This design was run with a modified .lib file in place of the original IHP SG13G2 PDK's. Gate delays, capacitances and power were changed (see the excerpt below), so these are not the results of the original IHP SG13G2. The PDK's .lef, .gds and wire RC files are unchanged.

<file path="config.mk">
export PLATFORM = ihp-sg13g2
export DESIGN_NAME = octal_priority_encoder
export DESIGN_NICKNAME = d
export VERILOG_FILES = /design/src/rtl/octal_enc_pkg.sv /design/src/rtl/prio_enc_core.sv /design/src/rtl/octal_priority_encoder.sv
export SDC_FILE = /design/constraint.sdc
export NUM_CORES = 1
export LEC_CHECK = 0
export BUFFER_PORTS_ARGS = -buffer_cell sg13g2_buf_2
export CORE_AREA = 22 22 85 88
export DETAILED_ROUTE_END_ITERATION = 8
export DIE_AREA = 0 0 107 110
export LIB_FILES = /design/modified/sg13g2_stdcell_typ_1p20V_25C.lib
export SYNTH_ARGS = -nofsm -noshare
export SYNTH_HDL_FRONTEND = slang
export SYNTH_SLANG_ARGS = --single-unit
export TNS_END_PERCENT = 1
</file>
<file path="constraint.sdc">
create_clock -name clk -period 0.8 [get_ports clk]
set_input_delay 0.08 -clock clk [delete_from_list [all_inputs] [get_ports clk]]
set_output_delay 0.08 -clock clk [all_outputs]
set_load 0.05 [all_outputs]
</file>
<file path="src/rtl/octal_enc_pkg.sv">
// Shared widths, select encodings and types for the octal priority encoder.
// Pure declarations; no logic, no latency, no flow control.
package octal_enc_pkg;

    localparam int IN_W_DEF  = 8;
    localparam int OUT_W_DEF = 3;

    localparam logic SEL_MSB_FIRST = 1'b0;
    localparam logic SEL_LSB_FIRST = 1'b1;

    typedef logic [IN_W_DEF-1:0]  req_vec_t;
    typedef logic [OUT_W_DEF-1:0] req_idx_t;

endpackage

</file>
<file path="src/rtl/prio_enc_core.sv">
// Combinational priority encoder: index of the winning request bit, plus any/multi flags.
// Latency: zero (purely combinational). Backpressure: none.
// Optional macro ONEHOT_CHECK_EN adds the multi output (popcount > 1).
module prio_enc_core
    import octal_enc_pkg::*;
#(
    parameter  int IN_W  = IN_W_DEF,
    localparam int OUT_W = $clog2(IN_W)
) (
    input  logic [IN_W-1:0]  vec,
    input  logic             sel,
    output logic [OUT_W-1:0] index,
    output logic             any
`ifdef ONEHOT_CHECK_EN
    ,
    output logic             multi
`endif
);

    // The last match in scan order wins, so the scan runs toward the preferred end.
    always_comb begin
        index = '0;
        if (sel == SEL_MSB_FIRST) begin
            for (int i = 0; i < IN_W; i++) begin
                if (vec[i]) index = OUT_W'(i);
            end
        end else begin
            for (int i = IN_W - 1; i >= 0; i--) begin
                if (vec[i]) index = OUT_W'(i);
            end
        end
    end

    assign any = |vec;

`ifdef ONEHOT_CHECK_EN
    assign multi = ($countones(vec) > 1);
`endif

endmodule

</file>
<file path="src/rtl/octal_priority_encoder.sv">
// Registered 8-to-3 priority encoder; sel=0 picks highest set bit, sel=1 lowest.
// Latency: 1 cycle, outputs fully registered. Backpressure: none, accepts every cycle.
// Macro ONEHOT_CHECK_EN adds the registered multi_hot output.
module octal_priority_encoder
    import octal_enc_pkg::*;
#(
    parameter  int IN_W  = IN_W_DEF,
    localparam int OUT_W = $clog2(IN_W)
) (
    input  logic             clk,
    input  logic             rst_n,
    input  logic [IN_W-1:0]  octal_in,
    input  logic             sel,
    output logic [OUT_W-1:0] binary_out,
    output logic             valid
`ifdef ONEHOT_CHECK_EN
    ,
    output logic             multi_hot
`endif
);

    logic [OUT_W-1:0] core_index;
    logic             core_any;
`ifdef ONEHOT_CHECK_EN
    logic             core_multi;
`endif

    prio_enc_core #(
        .IN_W (IN_W)
    ) u_core (
        .vec   (octal_in),
        .sel   (sel),
        .index (core_index),
        .any   (core_any)
`ifdef ONEHOT_CHECK_EN
        ,
        .multi (core_multi)
`endif
    );

    // Core already yields index 0 for a zero vector, so no stale index can be held.
    always_ff @(posedge clk or negedge rst_n) begin
        if (!rst_n) begin
            binary_out <= '0;
            valid      <= 1'b0;
        end else begin
            binary_out <= core_index;
            valid      <= core_any;
        end
    end

`ifdef ONEHOT_CHECK_EN
    always_ff @(posedge clk or negedge rst_n) begin
        if (!rst_n) begin
            multi_hot <= 1'b0;
        end else begin
            multi_hot <= core_multi;
        end
    end
`endif

endmodule

</file>
<file path="ihp-sg13g2_excerpts/config.mk">
# Excerpt of ihp-sg13g2/config.mk
# The design's config.mk overrides what is set with ?=.
export DONT_USE_CELLS += \
sg13g2_lgcp_1 \
sg13g2_sighold \
sg13g2_slgcp_1 \
sg13g2_dfrbp_2
export IO_PLACER_V ?= Metal2
export IO_PLACER_H ?= Metal3
export MIN_ROUTING_LAYER    ?= Metal2
export MAX_ROUTING_LAYER    ?= Metal5
</file>
<file path="ihp-sg13g2_excerpts/tech.lef">
# Excerpt of ihp-sg13g2/lef/sg13g2_tech.lef
LAYER Metal2
  TYPE ROUTING ;
  DIRECTION VERTICAL ;
  PITCH 0.48 ;
  WIDTH 0.20 ;
END Metal2
LAYER Metal3
  TYPE ROUTING ;
  DIRECTION HORIZONTAL ;
  PITCH 0.42 ;
  WIDTH 0.20 ;
END Metal3
LAYER Metal4
  TYPE ROUTING ;
  DIRECTION VERTICAL ;
  PITCH 0.48 ;
  WIDTH 0.20 ;
END Metal4
LAYER Metal5
  TYPE ROUTING ;
  DIRECTION HORIZONTAL ;
  PITCH 0.42 ;
  WIDTH 0.20 ;
END Metal5
# Excerpt of ihp-sg13g2/lef/sg13g2_stdcell.lef
SITE CoreSite
  CLASS CORE ;
  SIZE 0.48 BY 3.78 ;
END CoreSite
</file>
<file path="ihp-sg13g2_excerpts/setRC.tcl">
# Excerpt of ihp-sg13g2/setRC.tcl
# kohm/um and pF/um, for estimates until the routed wires are extracted.
set_layer_rc -layer Metal2 -resistance 2.53519E-03 -capacitance 1.69121E-04
set_layer_rc -layer Metal3 -resistance 1.54329E-03 -capacitance 1.82832E-04
set_layer_rc -layer Metal4 -resistance 6.31424E-04 -capacitance 1.66454E-04
set_layer_rc -layer Metal5 -resistance 6.84051E-04 -capacitance 8.57431E-05
set_wire_rc -signal -resistance 2.07259E-03 -capacitance 1.73072E-04
set_wire_rc -clock -resistance 2.48603E-03 -capacitance 1.44812E-04
</file>
<file path="ihp-sg13g2_excerpts/modified/cells.lib">
/* Modified .lib (not the original IHP SG13G2 values) */
/* Excerpt of the modified library that the flow read. Cells: for some kinds of gate, the type with
   the most instances after synthesis (run 1). It also covers part of the worst setup path after
   layout (run 1). Some of that path's arcs have their delay table, with only the index points near
   the path's slews and loads. The other tables are samples, cut to their first index points. Other
   cells, attributes and tables are omitted. */
/* /design/modified/sg13g2_stdcell_typ_1p20V_25C.lib (modified) */
library (sg13g2_stdcell_typ_1p20V_25C) {
  delay_model : table_lookup;
  capacitive_load_unit (1,pf);
  leakage_power_unit : "1pW";
  time_unit : "1ns";
  voltage_unit : "1V";
  nom_voltage : 1.2;
  power_lut_template (POWER_7x7ds1) {
    variable_1 : input_transition_time;
    variable_2 : total_output_net_capacitance;
  }
  lu_table_template (TIMING_DELAY_7x7ds1) {
    variable_1 : input_net_transition;
    variable_2 : total_output_net_capacitance;
  }
  power_lut_template (passive_POWER_7x1ds1) {
    variable_1 : input_transition_time;
  }
  cell (sg13g2_a21oi_1) {
    area : 9.072;
    cell_leakage_power : 164.847;
    pin (Y) {
      direction : "output";
      function : "!((A1*A2)+B1)";
      max_capacitance : 0.3;
      timing () {
        related_pin : "A1";
        timing_sense : negative_unate;
        timing_type : combinational;
        cell_rise (TIMING_DELAY_7x7ds1) {
          index_1 ("0.0186, 0.0966, 0.174");
          index_2 ("0.001, 0.0234");
          values ( \
            "0.0314298, 0.119731", \
            "0.048674, 0.141479", \
            "0.0581135, 0.159763" \
          );
        }
      }
      internal_power () {
        related_pin : "B1";
        rise_power (POWER_7x7ds1) {
          index_1 ("0.0186, 0.0966, 0.174");
          index_2 ("0.001, 0.0234, 0.039");
          values ( \
            "0.00149925, 0.00179838, 0.00177079", \
            "0.00145951, 0.00163201, 0.00166412", \
            "0.00156246, 0.00158083, 0.00162061" \
          );
        }
      }
    }
    pin (A1) {
      direction : "input";
      capacitance : 0.00241114;
      rise_capacitance : 0.00238874;
      fall_capacitance : 0.00243354;
    }
    pin (A2) {
      direction : "input";
      capacitance : 0.00243959;
      rise_capacitance : 0.00247666;
      fall_capacitance : 0.00240253;
    }
    pin (B1) {
      direction : "input";
      capacitance : 0.00230263;
      rise_capacitance : 0.00235904;
      fall_capacitance : 0.00224623;
    }
  }
  cell (sg13g2_and2_1) {
    area : 9.072;
    cell_leakage_power : 327.512;
    pin (X) {
      direction : "output";
      function : "(A*B)";
      max_capacitance : 0.3;
      timing () {
        related_pin : "A";
        timing_sense : positive_unate;
        timing_type : combinational;
        cell_rise (TIMING_DELAY_7x7ds1) {
          index_1 ("0.0186, 0.0966");
          index_2 ("0.001, 0.0234, 0.039");
          values ( \
            "0.0636456, 0.129679, 0.171634", \
            "0.0945477, 0.161515, 0.203397" \
          );
        }
      }
    }
    pin (A) {
      direction : "input";
      capacitance : 0.00195777;
      rise_capacitance : 0.00195916;
      fall_capacitance : 0.00195637;
    }
    pin (B) {
      direction : "input";
      capacitance : 0.00195281;
      rise_capacitance : 0.00199391;
      fall_capacitance : 0.00191171;
    }
  }
  cell (sg13g2_buf_2) {
    area : 9.072;
    pin (X) {
      direction : "output";
      function : "A";
      max_capacitance : 0.6;
      timing () {
        related_pin : "A";
        timing_sense : positive_unate;
        timing_type : combinational;
        cell_rise (TIMING_DELAY_7x7ds1) {
          index_1 ("0.0186, 0.0966");
          index_2 ("0.0468, 0.078");
          values ( \
            "0.142608, 0.192063", \
            "0.186137, 0.235537" \
          );
        }
      }
    }
    pin (A) {
      direction : "input";
      capacitance : 0.00196444;
      rise_capacitance : 0.00199725;
      fall_capacitance : 0.00193164;
    }
  }
  cell (sg13g2_dfrbpq_1) {
    area : 48.9888;
    cell_leakage_power : 1021.03;
    pin (Q) {
      direction : "output";
      function : "IQ";
      max_capacitance : 0.3;
      timing () {
        related_pin : "CLK";
        timing_sense : non_unate;
        timing_type : rising_edge;
        cell_rise (TIMING_DELAY_7x7ds1) {
          index_1 ("0.0186, 0.0966, 0.174");
          index_2 ("0.001, 0.0234, 0.039");
          values ( \
            "0.143807, 0.203832, 0.243682", \
            "0.178372, 0.238926, 0.278883", \
            "0.201988, 0.26243, 0.302377" \
          );
        }
      }
    }
    pin (CLK) {
      direction : "input";
      capacitance : 0.0026035;
      rise_capacitance : 0.00279119;
      fall_capacitance : 0.00238453;
      internal_power () {
        rise_power (passive_POWER_7x1ds1) {
          index_1 ("0.0186, 0.0966");
          values ( \
            "0.00684902, 0.00660951" \
          );
        }
      }
    }
    pin (D) {
      direction : "input";
      capacitance : 0.00133444;
      rise_capacitance : 0.00132496;
      fall_capacitance : 0.00134394;
    }
    pin (RESET_B) {
      direction : "input";
      capacitance : 0.00478146;
      rise_capacitance : 0.00479079;
      fall_capacitance : 0.00477368;
    }
    ff (IQ,IQN) {
      clear : "RESET_B'";
      clocked_on : "CLK";
      next_state : "D";
    }
  }
  cell (sg13g2_inv_1) {
    area : 5.4432;
    cell_leakage_power : 143.017;
    pin (Y) {
      direction : "output";
      function : "!(A)";
      max_capacitance : 0.3;
      timing () {
        related_pin : "A";
        timing_sense : negative_unate;
        timing_type : combinational;
        cell_rise (TIMING_DELAY_7x7ds1) {
          index_1 ("0.0186, 0.0966, 0.174");
          index_2 ("0.001, 0.0234");
          values ( \
            "0.0166574, 0.0687665", \
            "0.0322651, 0.103177", \
            "0.040062, 0.130434" \
          );
        }
      }
    }
    pin (A) {
      direction : "input";
      capacitance : 0.00220794;
      rise_capacitance : 0.00224778;
      fall_capacitance : 0.0021681;
    }
  }
  cell (sg13g2_mux2_1) {
    area : 18.144;
    cell_leakage_power : 561.653;
    pin (X) {
      direction : "output";
      function : "(!S*A0)+(S*A1)";
      max_capacitance : 0.3;
      timing () {
        related_pin : "A0";
        timing_sense : positive_unate;
        timing_type : combinational;
        cell_rise (TIMING_DELAY_7x7ds1) {
          index_1 ("0.0186, 0.0966");
          index_2 ("0.001, 0.0234");
          values ( \
            "0.0598771, 0.1134", \
            "0.0867929, 0.140568" \
          );
        }
      }
    }
    pin (A0) {
      direction : "input";
      capacitance : 0.00264152;
      rise_capacitance : 0.00268186;
      fall_capacitance : 0.00260118;
    }
    pin (A1) {
      direction : "input";
      capacitance : 0.00274038;
      rise_capacitance : 0.00278056;
      fall_capacitance : 0.0027002;
    }
    pin (S) {
      direction : "input";
      capacitance : 0.00479779;
      rise_capacitance : 0.00484176;
      fall_capacitance : 0.00475383;
    }
  }
  cell (sg13g2_nand2_1) {
    area : 7.2576;
    cell_leakage_power : 98.3072;
    pin (Y) {
      direction : "output";
      function : "!(A*B)";
      max_capacitance : 0.3;
      timing () {
        related_pin : "A";
        timing_sense : negative_unate;
        timing_type : combinational;
        cell_rise (TIMING_DELAY_7x7ds1) {
          index_1 ("0.0186, 0.0966, 0.174");
          index_2 ("0.001, 0.0234");
          values ( \
            "0.0229452, 0.0877289", \
            "0.0441427, 0.130808", \
            "0.0547211, 0.164941" \
          );
        }
      }
    }
    pin (A) {
      direction : "input";
      capacitance : 0.00227988;
      rise_capacitance : 0.00231284;
      fall_capacitance : 0.00224693;
    }
    pin (B) {
      direction : "input";
      capacitance : 0.00235271;
      rise_capacitance : 0.00244586;
      fall_capacitance : 0.00225956;
    }
  }
  cell (sg13g2_nor2_1) {
    area : 7.2576;
    cell_leakage_power : 139.311;
    pin (Y) {
      direction : "output";
      function : "!(A+B)";
      max_capacitance : 0.3;
      timing () {
        related_pin : "A";
        timing_sense : negative_unate;
        timing_type : combinational;
        cell_rise (TIMING_DELAY_7x7ds1) {
          index_1 ("0.0186, 0.0966");
          index_2 ("0.001, 0.0234, 0.039");
          values ( \
            "0.0310414, 0.127959, 0.194395", \
            "0.0485518, 0.15099, 0.21765" \
          );
        }
      }
      internal_power () {
        related_pin : "B";
        rise_power (POWER_7x7ds1) {
          index_1 ("0.0186, 0.0966, 0.174");
          index_2 ("0.001, 0.0234");
          values ( \
            "0.00128822, 0.00152917", \
            "0.00124011, 0.00138309", \
            "0.00132898, 0.00137033" \
          );
        }
      }
    }
    pin (A) {
      direction : "input";
      capacitance : 0.00234132;
      rise_capacitance : 0.00231938;
      fall_capacitance : 0.00236327;
    }
    pin (B) {
      direction : "input";
      capacitance : 0.00224768;
      rise_capacitance : 0.00230443;
      fall_capacitance : 0.00219091;
    }
  }
  cell (sg13g2_o21ai_1) {
    area : 9.072;
    cell_leakage_power : 207.69;
    pin (Y) {
      direction : "output";
      function : "!((A1+A2)*B1)";
      max_capacitance : 0.3;
      timing () {
        related_pin : "A1";
        timing_sense : negative_unate;
        timing_type : combinational;
        cell_rise (TIMING_DELAY_7x7ds1) {
          index_1 ("0.0186, 0.0966");
          index_2 ("0.001, 0.0234, 0.039");
          values ( \
            "0.0561469, 0.187847, 0.278027", \
            "0.0800926, 0.215067, 0.305484" \
          );
        }
      }
    }
    pin (A1) {
      direction : "input";
      capacitance : 0.00273096;
      rise_capacitance : 0.00280599;
      fall_capacitance : 0.00265593;
    }
    pin (A2) {
      direction : "input";
      capacitance : 0.00270589;
      rise_capacitance : 0.00285731;
      fall_capacitance : 0.00255446;
    }
    pin (B1) {
      direction : "input";
      capacitance : 0.0025998;
      rise_capacitance : 0.00267269;
      fall_capacitance : 0.00252691;
    }
  }
  cell (sg13g2_or2_1) {
    area : 9.072;
    cell_leakage_power : 227.492;
    pin (X) {
      direction : "output";
      function : "(A+B)";
      max_capacitance : 0.3;
      timing () {
        related_pin : "A";
        timing_sense : positive_unate;
        timing_type : combinational;
        cell_rise (TIMING_DELAY_7x7ds1) {
          index_1 ("0.0186, 0.0966, 0.174");
          index_2 ("0.001, 0.0234");
          values ( \
            "0.0546757, 0.118671", \
            "0.0907245, 0.155227", \
            "0.113972, 0.179318" \
          );
        }
      }
    }
    pin (A) {
      direction : "input";
      capacitance : 0.00204906;
      rise_capacitance : 0.00204122;
      fall_capacitance : 0.0020569;
    }
    pin (B) {
      direction : "input";
      capacitance : 0.00190661;
      rise_capacitance : 0.00194964;
      fall_capacitance : 0.00186357;
    }
  }
}
</file>
Results with the modified .lib:
# Yosys cells after proc, flatten, opt, wreduce, memory -nomap -nowiden
# Cells that the tools add are included.
[totals]
ff_bits = 4
input_bits = 11
word_cells = 19
[op_classes]
mux = 16
n_reduce_logical = 1
[ops]
columns = ["op", "count"]
rows = [
  ["two-way mux 3 bit", 13],
  ["OR reduction 8 bit", 1],
  ["two-way mux 2 bit", 2],
  ["two-way mux 1 bit", 1],
]

# Depth between registers and ports, before layout
# Gate-level depths: netlist (run 1).
[logic_depth]
depth_word = 9
mapped_depth = 4
mapped_depth_nobuf = 4

# By module
# From an unflattened synthesis (run 1), not the netlist that was laid out.
[unflattened]
cells_unflattened = 27
area_unflattened_um2 = 413.6
[modules_own_cells]
columns = ["mod", "instances", "cells_each", "area_each_um2", "seq_area_each_um2"]
rows = [
  ["prio_enc_core", 1, 23, 217.7, 0.0],
  ["octal_priority_encoder", 1, 4, 196.0, 196.0],
]

# Worst setup path after synthesis (run 1)
# Ideal clock, no wire load.
[synth_timing]
path_kind = "input to register"
from = "input port octal_in[6]"
to = "register binary_out[0]"
setup_ns = 0.106
arrival_ns = 0.302
t_required_ns = 0.694
setup_slack_ns = 0.392
cell_stages = 3
n_path_buf = 0
cell_sequence = "or2_1 -> o21ai_1 -> mux2_1"
[synth_via]
elab_chain_len = 8
elab_cells_between_ends = 10
cone_classes = "mux (10)"
[synth_rtl]
columns = ["item", "line_no", "text"]
rows = [
  ["start, declared", "octal_priority_encoder.sv:12", "input logic [IN_W-1:0] octal_in,"],
  ["two-way mux 3 bit (7 in a row)", "prio_enc_core.sv:29", "if (vec[i]) index = OUT_W'(i);"],
  ["two-way mux 3 bit *", "prio_enc_core.sv:23", "if (sel == SEL_MSB_FIRST) begin"],
  ["via core_index[0]", "octal_priority_encoder.sv:22", "logic [OUT_W-1:0] core_index;"],
  ["end signal, assigned", "octal_priority_encoder.sv:47", "binary_out <= core_index;"],
  ["end, declared", "octal_priority_encoder.sv:14", "output logic [OUT_W-1:0] binary_out,"],
]
# Mark *: on every way through the listed nets, which the timed path passes. The rest lies on a longest branch.

# Worst setup path after layout (run 1)
[layout_timing]
from = "register binary_out[2]"
to = "output port binary_out[2]"
# No word-level cell between the ends.

# The excerpt's cells in the synthesized netlist (run 1)
[synth_cell_usage]
columns = ["cell_type", "count", "total_area_um2"]
rows = [
  ["nor2_1", 5, 36.3],
  ["dfrbpq_1", 4, 196.0],
  ["a21oi_1", 4, 36.3],
  ["o21ai_1", 4, 36.3],
  ["or2_1", 2, 18.1],
  ["inv_1", 2, 10.9],
  ["mux2_1", 1, 18.1],
  ["and2_1", 1, 9.1],
  ["nand2_1", 1, 7.3],
  ["types not in the excerpt (3)", 4, 41.7],
  ["all cells", 28, 410.0],
]

# Slew, load and delay along the final worst setup path (run 1)
# Extracted parasitics: loads include the wires, and delays are computed at the effective capacitance, not at the whole load.
[layout_path_start]
path_kind = "register to output"
launch_clock_arrival_ns = 0.1496
[layout_arcs]
columns = ["cell_type", "arc", "edges", "wire_delay_in_ns", "input_slew_ns", "fanout", "load_pF", "arc_delay_ns", "out_arrival_ns"]
rows = [
  ["dfrbpq_1", "CLK -> Q", "rise -> rise", 0.0000, 0.0328, 1, 0.0036, 0.1570, 0.3066],
  ["buf_2", "A -> X", "rise -> rise", 0.0000, 0.0242, 1, 0.0552, 0.1584, 0.4650],
]
[layout_capture]
arrival_ns = 0.4662
t_required_ns = 0.7200
setup_slack_ns = 0.2538

Results with the modified .lib:
==> flow_summary_export.csv, run 1 <==
group,metric,value,unit
logic_synthesis,syn_inst,28,
cells_and_area,antenna_cells,0,
global_route,grt_overflow,0,
detailed_routing,first_pass_iters,2,
setup_path,worst-path-buf-inv,1,
die,coreArea,0.00404,mm^2
die,die_h,110,um
die,rows,17,
clock_network,numCtsBuffers,3,
global_route,grt_max_degree,5,
setup_path,required,0.72,ns
detailed_routing,ant_nets,0,
clock_network,clockBufferDepth,2,
sta,setup_viol,0,
place,gp_congestion,0.528,
sta,drv_fanout,0,
logic_synthesis,yosysMostFrequentCell,"nor2_1",
sta,rsz0062_at_grt,"no",
sta,maxSlewViolCount,0,
sta,worst_pin_slew,0.135,ns
logic_synthesis,ys_top_cells_by_area,"dfrbpq_1 (48%), a21oi_1 (8.9%), nor2_1 (8.9%)",
logic_synthesis,synthTopCellsByCount,"nor2_1 (5), a21oi_1 (4), dfrbpq_1 (4), o21ai_1 (4)",
sta,finalCritPeriodShare,0.683,
logic_synthesis,ys_seq_area_frac,0.478,
detailed_routing,drt_iter0_drc,14,
global_route,first_global_vias,279,
logic_synthesis,ys_seq_elements,4,
logic_synthesis,ys.flop_type,"dfrbpq_1",
setup_path,path_max_fanout,1,
detailed_routing,drc,0,
cells_and_area,multiInputGateArea,203,um^2
clock_network,clk_pin_slew,0.03,ns
logic_synthesis,syn_avg_cell_area,14.6,um^2
detailed_routing,wirelength,1.05,mm
setup_path,critical_path_class,"reg -> out",
place,port_buffers,14,
cells_and_area,area_delta_synth_final,37.6,%
die,dieArea,0.0118,mm^2
clock_network,cts_hold_buf,0,
sta,setup-tns-final,0,ns
cells_and_area,drive_gt1_frac,0.400,
clock_network,postCtsSetupRepairBufs,0,
cells_and_area,fillers,316,
die,nWellTaps,0,
logic_synthesis,synth_top_area_frac,0.478,
worst_hold_path,min_path_cells,2,
cells_and_area,layout.cells.non_filler,45,
logic_synthesis,synth_top_cell_by_area,"dfrbpq_1",
detailed_routing,via_count,236,
clock_network,clock_sinks,4,
sta,slew_headroom,0.946,
detailed_routing,vias_per_cell,5.24,
worst_hold_path,min_to,"binary_out[1]",
global_route,grt_usage,0.0139,
power,p_leak,0.304,uW
power,max-vdd-ir-drop,0.860,mV
worst_hold_path,hp-class,"in -> reg",
setup_path,cp_slowest_cell,"dfrbpq_1",
sta,final.min_clock_period,0.546,ns
setup_path,cp_data_arrival_time,0.47,ns
clock_network,clock-root-buffer,"buf_2",
detailed_routing,routedWlPerCell,23.3,um
setup_path,cp_cell_sequence,"buf_2",
global_route,grt_pass1_wl,1.57,mm
job,drv_cap,0,
setup_path,start_kind,"register",
power,p_per_area,634,mW/mm^2
sta,hold_viol,0,
die,io_pins,15,
logic_synthesis,syn_nets,39,
setup_path,max_stage_delay,0.16,ns
die,start_util,0.101,
setup_path,end_kind,"output pin",
cells_and_area,seqCellArea,196,um^2
clock_network,post_cts_resized,0,
place,dpl.cell_count,42,
die,die_w,107,um
logic_synthesis,synth_area,410,um^2
setup_path,path_delay_family,"flip-flops",
clock_network,htreeDepth,1,
worst_hold_path,min_from,"sel",
cells_and_area,nets,58,
logic_synthesis,yosysWarnings,1,
logic_synthesis,ys_types,12,
run_status,status,"finished clean",
sta,max_freq,1830,MHz
clock_network,cts_tree,"built",
global_route,grt_antenna_before_repair,0,
-- worst max path at each step --
stage,startpoint,to,slack (ns),depth (start not counted)
floorplan,octal_in[6],binary_out[0],0.39,3
global placement,octal_in[6],binary_out[0],0.28,4
detailed placement,octal_in[6],binary_out[0],0.28,4
CTS,binary_out[2],binary_out[2],0.24,1
global route,binary_out[1],binary_out[1],0.21,1
finish,binary_out[2],binary_out[2],0.25,1
-- flip-flops by register name, summed over array words and instances (netlist names) --
register    cells
binary_out      3
valid           1
-- through the flow --
stage,worst slack (ns),utilization,total power (uW),cell area [um^2],hold slack [ns]
detailed placement,0.283,0.133,248,537,0.229
global placement,0.283,0.133,246,537,0.221
floorplan,0.392,-,212,410,0.134
finish,0.254,0.140,358,564,0.0765
CTS,0.243,0.140,363,564,0.0689
global route,0.213,0.140,382,564,0.0656
-- placed cells by master, fill, tap and decap left out --
cell type	instances
a21oi_1	4
a22oi_1	1
and2_1	1
buf_2	17
dfrbpq_1	4
inv_1	2
mux2_1	1
nand2_1	1
nor2_1	5
nor2b_1	2
nor2b_2	1
o21ai_1	4
or2_1	2
-- metal layers --
metal | routed length, um | share of wire | GRT usage | vias to the layer above
Metal1 | - | - | - | 131
Metal2 | 333 | 0.32 | 0.0217 | 105
Metal3 | 717 | 0.68 | 0.0325 | 0
Metal4 | 0 | 0 | 0 | 0
Metal5 | 0 | 0 | 0 | -
-- cells by family (layout without fill, tap and decap cells) --
| kind of cell | after synthesis | after routing | share of synthesized area |
|---|---|---|---|
| and+or+nand+nor | 12 | 12 | 0.248 |
| AOI/OAI and AO/OA | 9 | 9 | 0.203 |
| buffers and inverters | 2 | 19 | 0.0266 |
| DFF | 4 | 4 | 0.478 |
| muxes | 1 | 1 | 0.0443 |
-- final cells by class --
class	count	area share
sequential	4	0.347
inverter	2	0.0193
timing repair buffer	14	0.225
clock buffer	3	0.0482
multi-input combinational	22	0.360
-- where the power goes --
group | internal [uW] | switching (uW) | total (uW)
clock network | 67.8 | 43.9 | 112
logic | 28.1 | 47.0 | 75.1
registers | 169 | 1.35 | 171
Power figures use the tool's default switching activity.
==> run 2: changes to the inputs <==
--- a/config.mk
+++ b/config.mk
@@ -5,6 +5,7 @@
 export SDC_FILE = /design/constraint.sdc
 export NUM_CORES = 1
 export LEC_CHECK = 0
+export ABC_AREA = 1
 export BUFFER_PORTS_ARGS = -buffer_cell sg13g2_buf_2
 export CORE_AREA = 22 22 85 88
 export DETAILED_ROUTE_END_ITERATION = 8
Results with the modified .lib:
==> flow_summary_export.csv, run 2 <==
group,metric,value,unit
logic_synthesis,syn_avg_cell_area,12.6,um^2
logic_synthesis,synthTopCellsByCount,"inv_1 (9), nor2_1 (8), dfrbpq_1 (4), nor2b_2 (4), nor2b_1 (3)",
detailed_routing,route.metal3.wl,590,um
sta,hold_viol,0,
setup_path,max_stage_delay,0.16,ns
setup_path,worst-path-buf-inv,1,
logic_synthesis,syn_nets,51,
cells_and_area,top_regs,"binary_out (3), valid (1)",
sta,max_freq,1840,MHz
sta,finalCritPeriodShare,0.680,
die,start_util,0.124,
clock_network,postCtsSetupRepairBufs,0,
detailed_routing,ant_nets,0,
setup_path,end_kind,"output pin",
logic_synthesis,synth_top_area_frac,0.390,
place,dp_slack,0.271,ns
clock_network,cts_tree,"built",
detailed_routing,metal2_length,493,um
die,dieArea,0.0118,mm^2
power,p_per_area,559,mW/mm^2
cells_and_area,drive_gt1_frac,0.456,
clock_network,clk_pin_slew,0.03,ns
logic_synthesis,ys.flop_type,"dfrbpq_1",
global_route,grt_max_degree,5,
clock_network,cts_hold_buf,0,
die,die_w,107,um
run_status,status,"finished clean",
setup_path,critical_path_class,"reg -> out",
setup_path,start_kind,"register",
clock_network,clockBufferDepth,2,
cells_and_area,nets,70,
setup_path,cp_slowest_cell,"dfrbpq_1",
cells_and_area,antenna_cells,0,
logic_synthesis,synth_area,503,um^2
detailed_routing,drc,0,
worst_hold_path,hp-class,"in -> reg",
die,rows,17,
global_route,grt_pass1_wl,1.66,mm
setup_path,required,0.72,ns
clock_network,htreeDepth,1,
place,dp_hpwl,920,um
cells_and_area,area_delta_synth_final,30.7,%
die,io_pins,15,
logic_synthesis,ys_top_cells_by_area,"dfrbpq_1 (39%), nor2_1 (12%), nor2b_2 (10%)",
detailed_routing,drt_iter0_drc,25,
global_route,grt_usage,0.0143,
clock_network,clock-root-buffer,"buf_2",
logic_synthesis,yosysWarnings,1,
power,total_power,367,uW
detailed_routing,first_pass_iters,4,
sta,setup-tns-final,0,ns
job,drv_cap,0,
logic_synthesis,ys_seq_area_frac,0.390,
logic_synthesis,syn_inst,40,
logic_synthesis,ys_seq_elements,4,
die,nWellTaps,0,
sta,rsz0062_at_grt,"no",
setup_path,worstSetupStartpoint,"binary_out[1]",
power,p_leak,0.296,uW
cells_and_area,mostFrequentLayoutCells,"buf_2 (17), inv_1 (9), nor2_1 (8)",
clock_network,post_cts_resized,0,
global_route,grt_antenna_before_repair,0,
sta,final.min_clock_period,0.544,ns
place,dpl-instance-area,630,um^2
place,gp_congestion,0.508,
sta,setup_viol,0,
setup_path,path_max_fanout,1,
die,coreArea,0.00404,mm^2
sta,maxSlewViolCount,0,
setup_path,worstSetupEndpoint,"binary_out[1]",
die,die_h,110,um
logic_synthesis,ys_types,14,
detailed_routing,via_count,260,
detailed_routing,vias_per_cell,4.56,
detailed_routing,wl_metal4,0,um
cells_and_area,mostFrequentLayoutCell,"buf_2",
detailed_routing,routedWlPerCell,19.0,um
setup_path,path_delay_family,"flip-flops",
sta,slew_headroom,0.947,
setup_path,worst-path-stages,1,
place,port_buffers,14,
power,max-vdd-ir-drop,0.647,mV
global_route,first_global_vias,302,
cells_and_area,largest_reg_flops,3,
setup_path,cp_cell_sequence,"buf_2",
cells_and_area,fin_area,657,um^2
global_route,grt_overflow,0,
detailed_routing,wirelength,1.08,mm
logic_synthesis,synth_top_cell_by_area,"dfrbpq_1",
sta,drv_fanout,0,
clock_network,clock_sinks,4,
cells_and_area,largest-register,"binary_out",
clock_network,numCtsBuffers,3,
sta,setup_ws,0.256,ns
sta,worst_pin_slew,0.132,ns
logic_synthesis,yosysMostFrequentCell,"inv_1",
setup_path,cp_data_arrival_time,0.46,ns
-- run 2: cell types whose count changed after synthesis, moves of 2 or more --
cell | previous run | this run
inv_1 | 2 | 9
o21ai_1 | 4 | 0
nor2_1 | 5 | 8
nor2b_2 | 1 | 4
a21oi_1 | 4 | 2
a21oi_2 | 0 | 2
inv_2 | 0 | 2
or2_1 | 2 | 0
-- run 2: logic make-up (layout without fill, tap and decap cells) --
logic type | Yosys count | count (layout) | share of synthesized area
buf+inv | 11 | 28 | 0.126
flops | 4 | 4 | 0.390
compound gates | 5 | 5 | 0.115
simple gates | 20 | 20 | 0.368
-- run 2: final cells by class --
cell class / instances / area (um^2)
multi-input cells: 25 / 243
fillers: 318 / 3380
inverters: 11 / 63.5
clock buffers: 3 / 27.2
flip-flops and latches: 4 / 196
repair buffers: 14 / 127
-- run 2: worst min path at each step --
stage                     slack [ns]  start  cells after the start             to
after global placement          0.24    sel                      2  binary_out[1]
after detailed placement        0.24    sel                      2  binary_out[1]
final                           0.08    sel                      2  binary_out[1]
after CTS                       0.08    sel                      2  binary_out[1]
after global routing            0.07    sel                      2  binary_out[1]
after floorplan                 0.14    sel                      1  binary_out[1]
-- run 2: layer usage --
metal | track usage | vias to the layer above | part of all wire
Metal2 | 0.0315 | 104 | 0.45
Metal4 | 0 | 0 | 0
Metal1 | - | 156 | -
Metal3 | 0.0261 | 0 | 0.54
Metal5 | 0 | - | 0
-- run 2: where the power goes --
| part | switching, uW | internal [uW] | total [uW] |
|---|---|---|---|
| Clock | 46.1 | 67.8 | 114 |
| Sequential | 1.25 | 169 | 170 |
| Combinational | 50.9 | 32.0 | 82.9 |
-- run 2: through the flow --
stage | cells | hold WS [ns] | util
finish | 57 | 0.0752 | 0.163
global route | 57 | 0.0654 | 0.163
CTS | 57 | 0.0781 | 0.163
detailed placement | 54 | 0.238 | 0.156
global placement | 54 | 0.236 | 0.156
floorplan | 40 | 0.137 | -
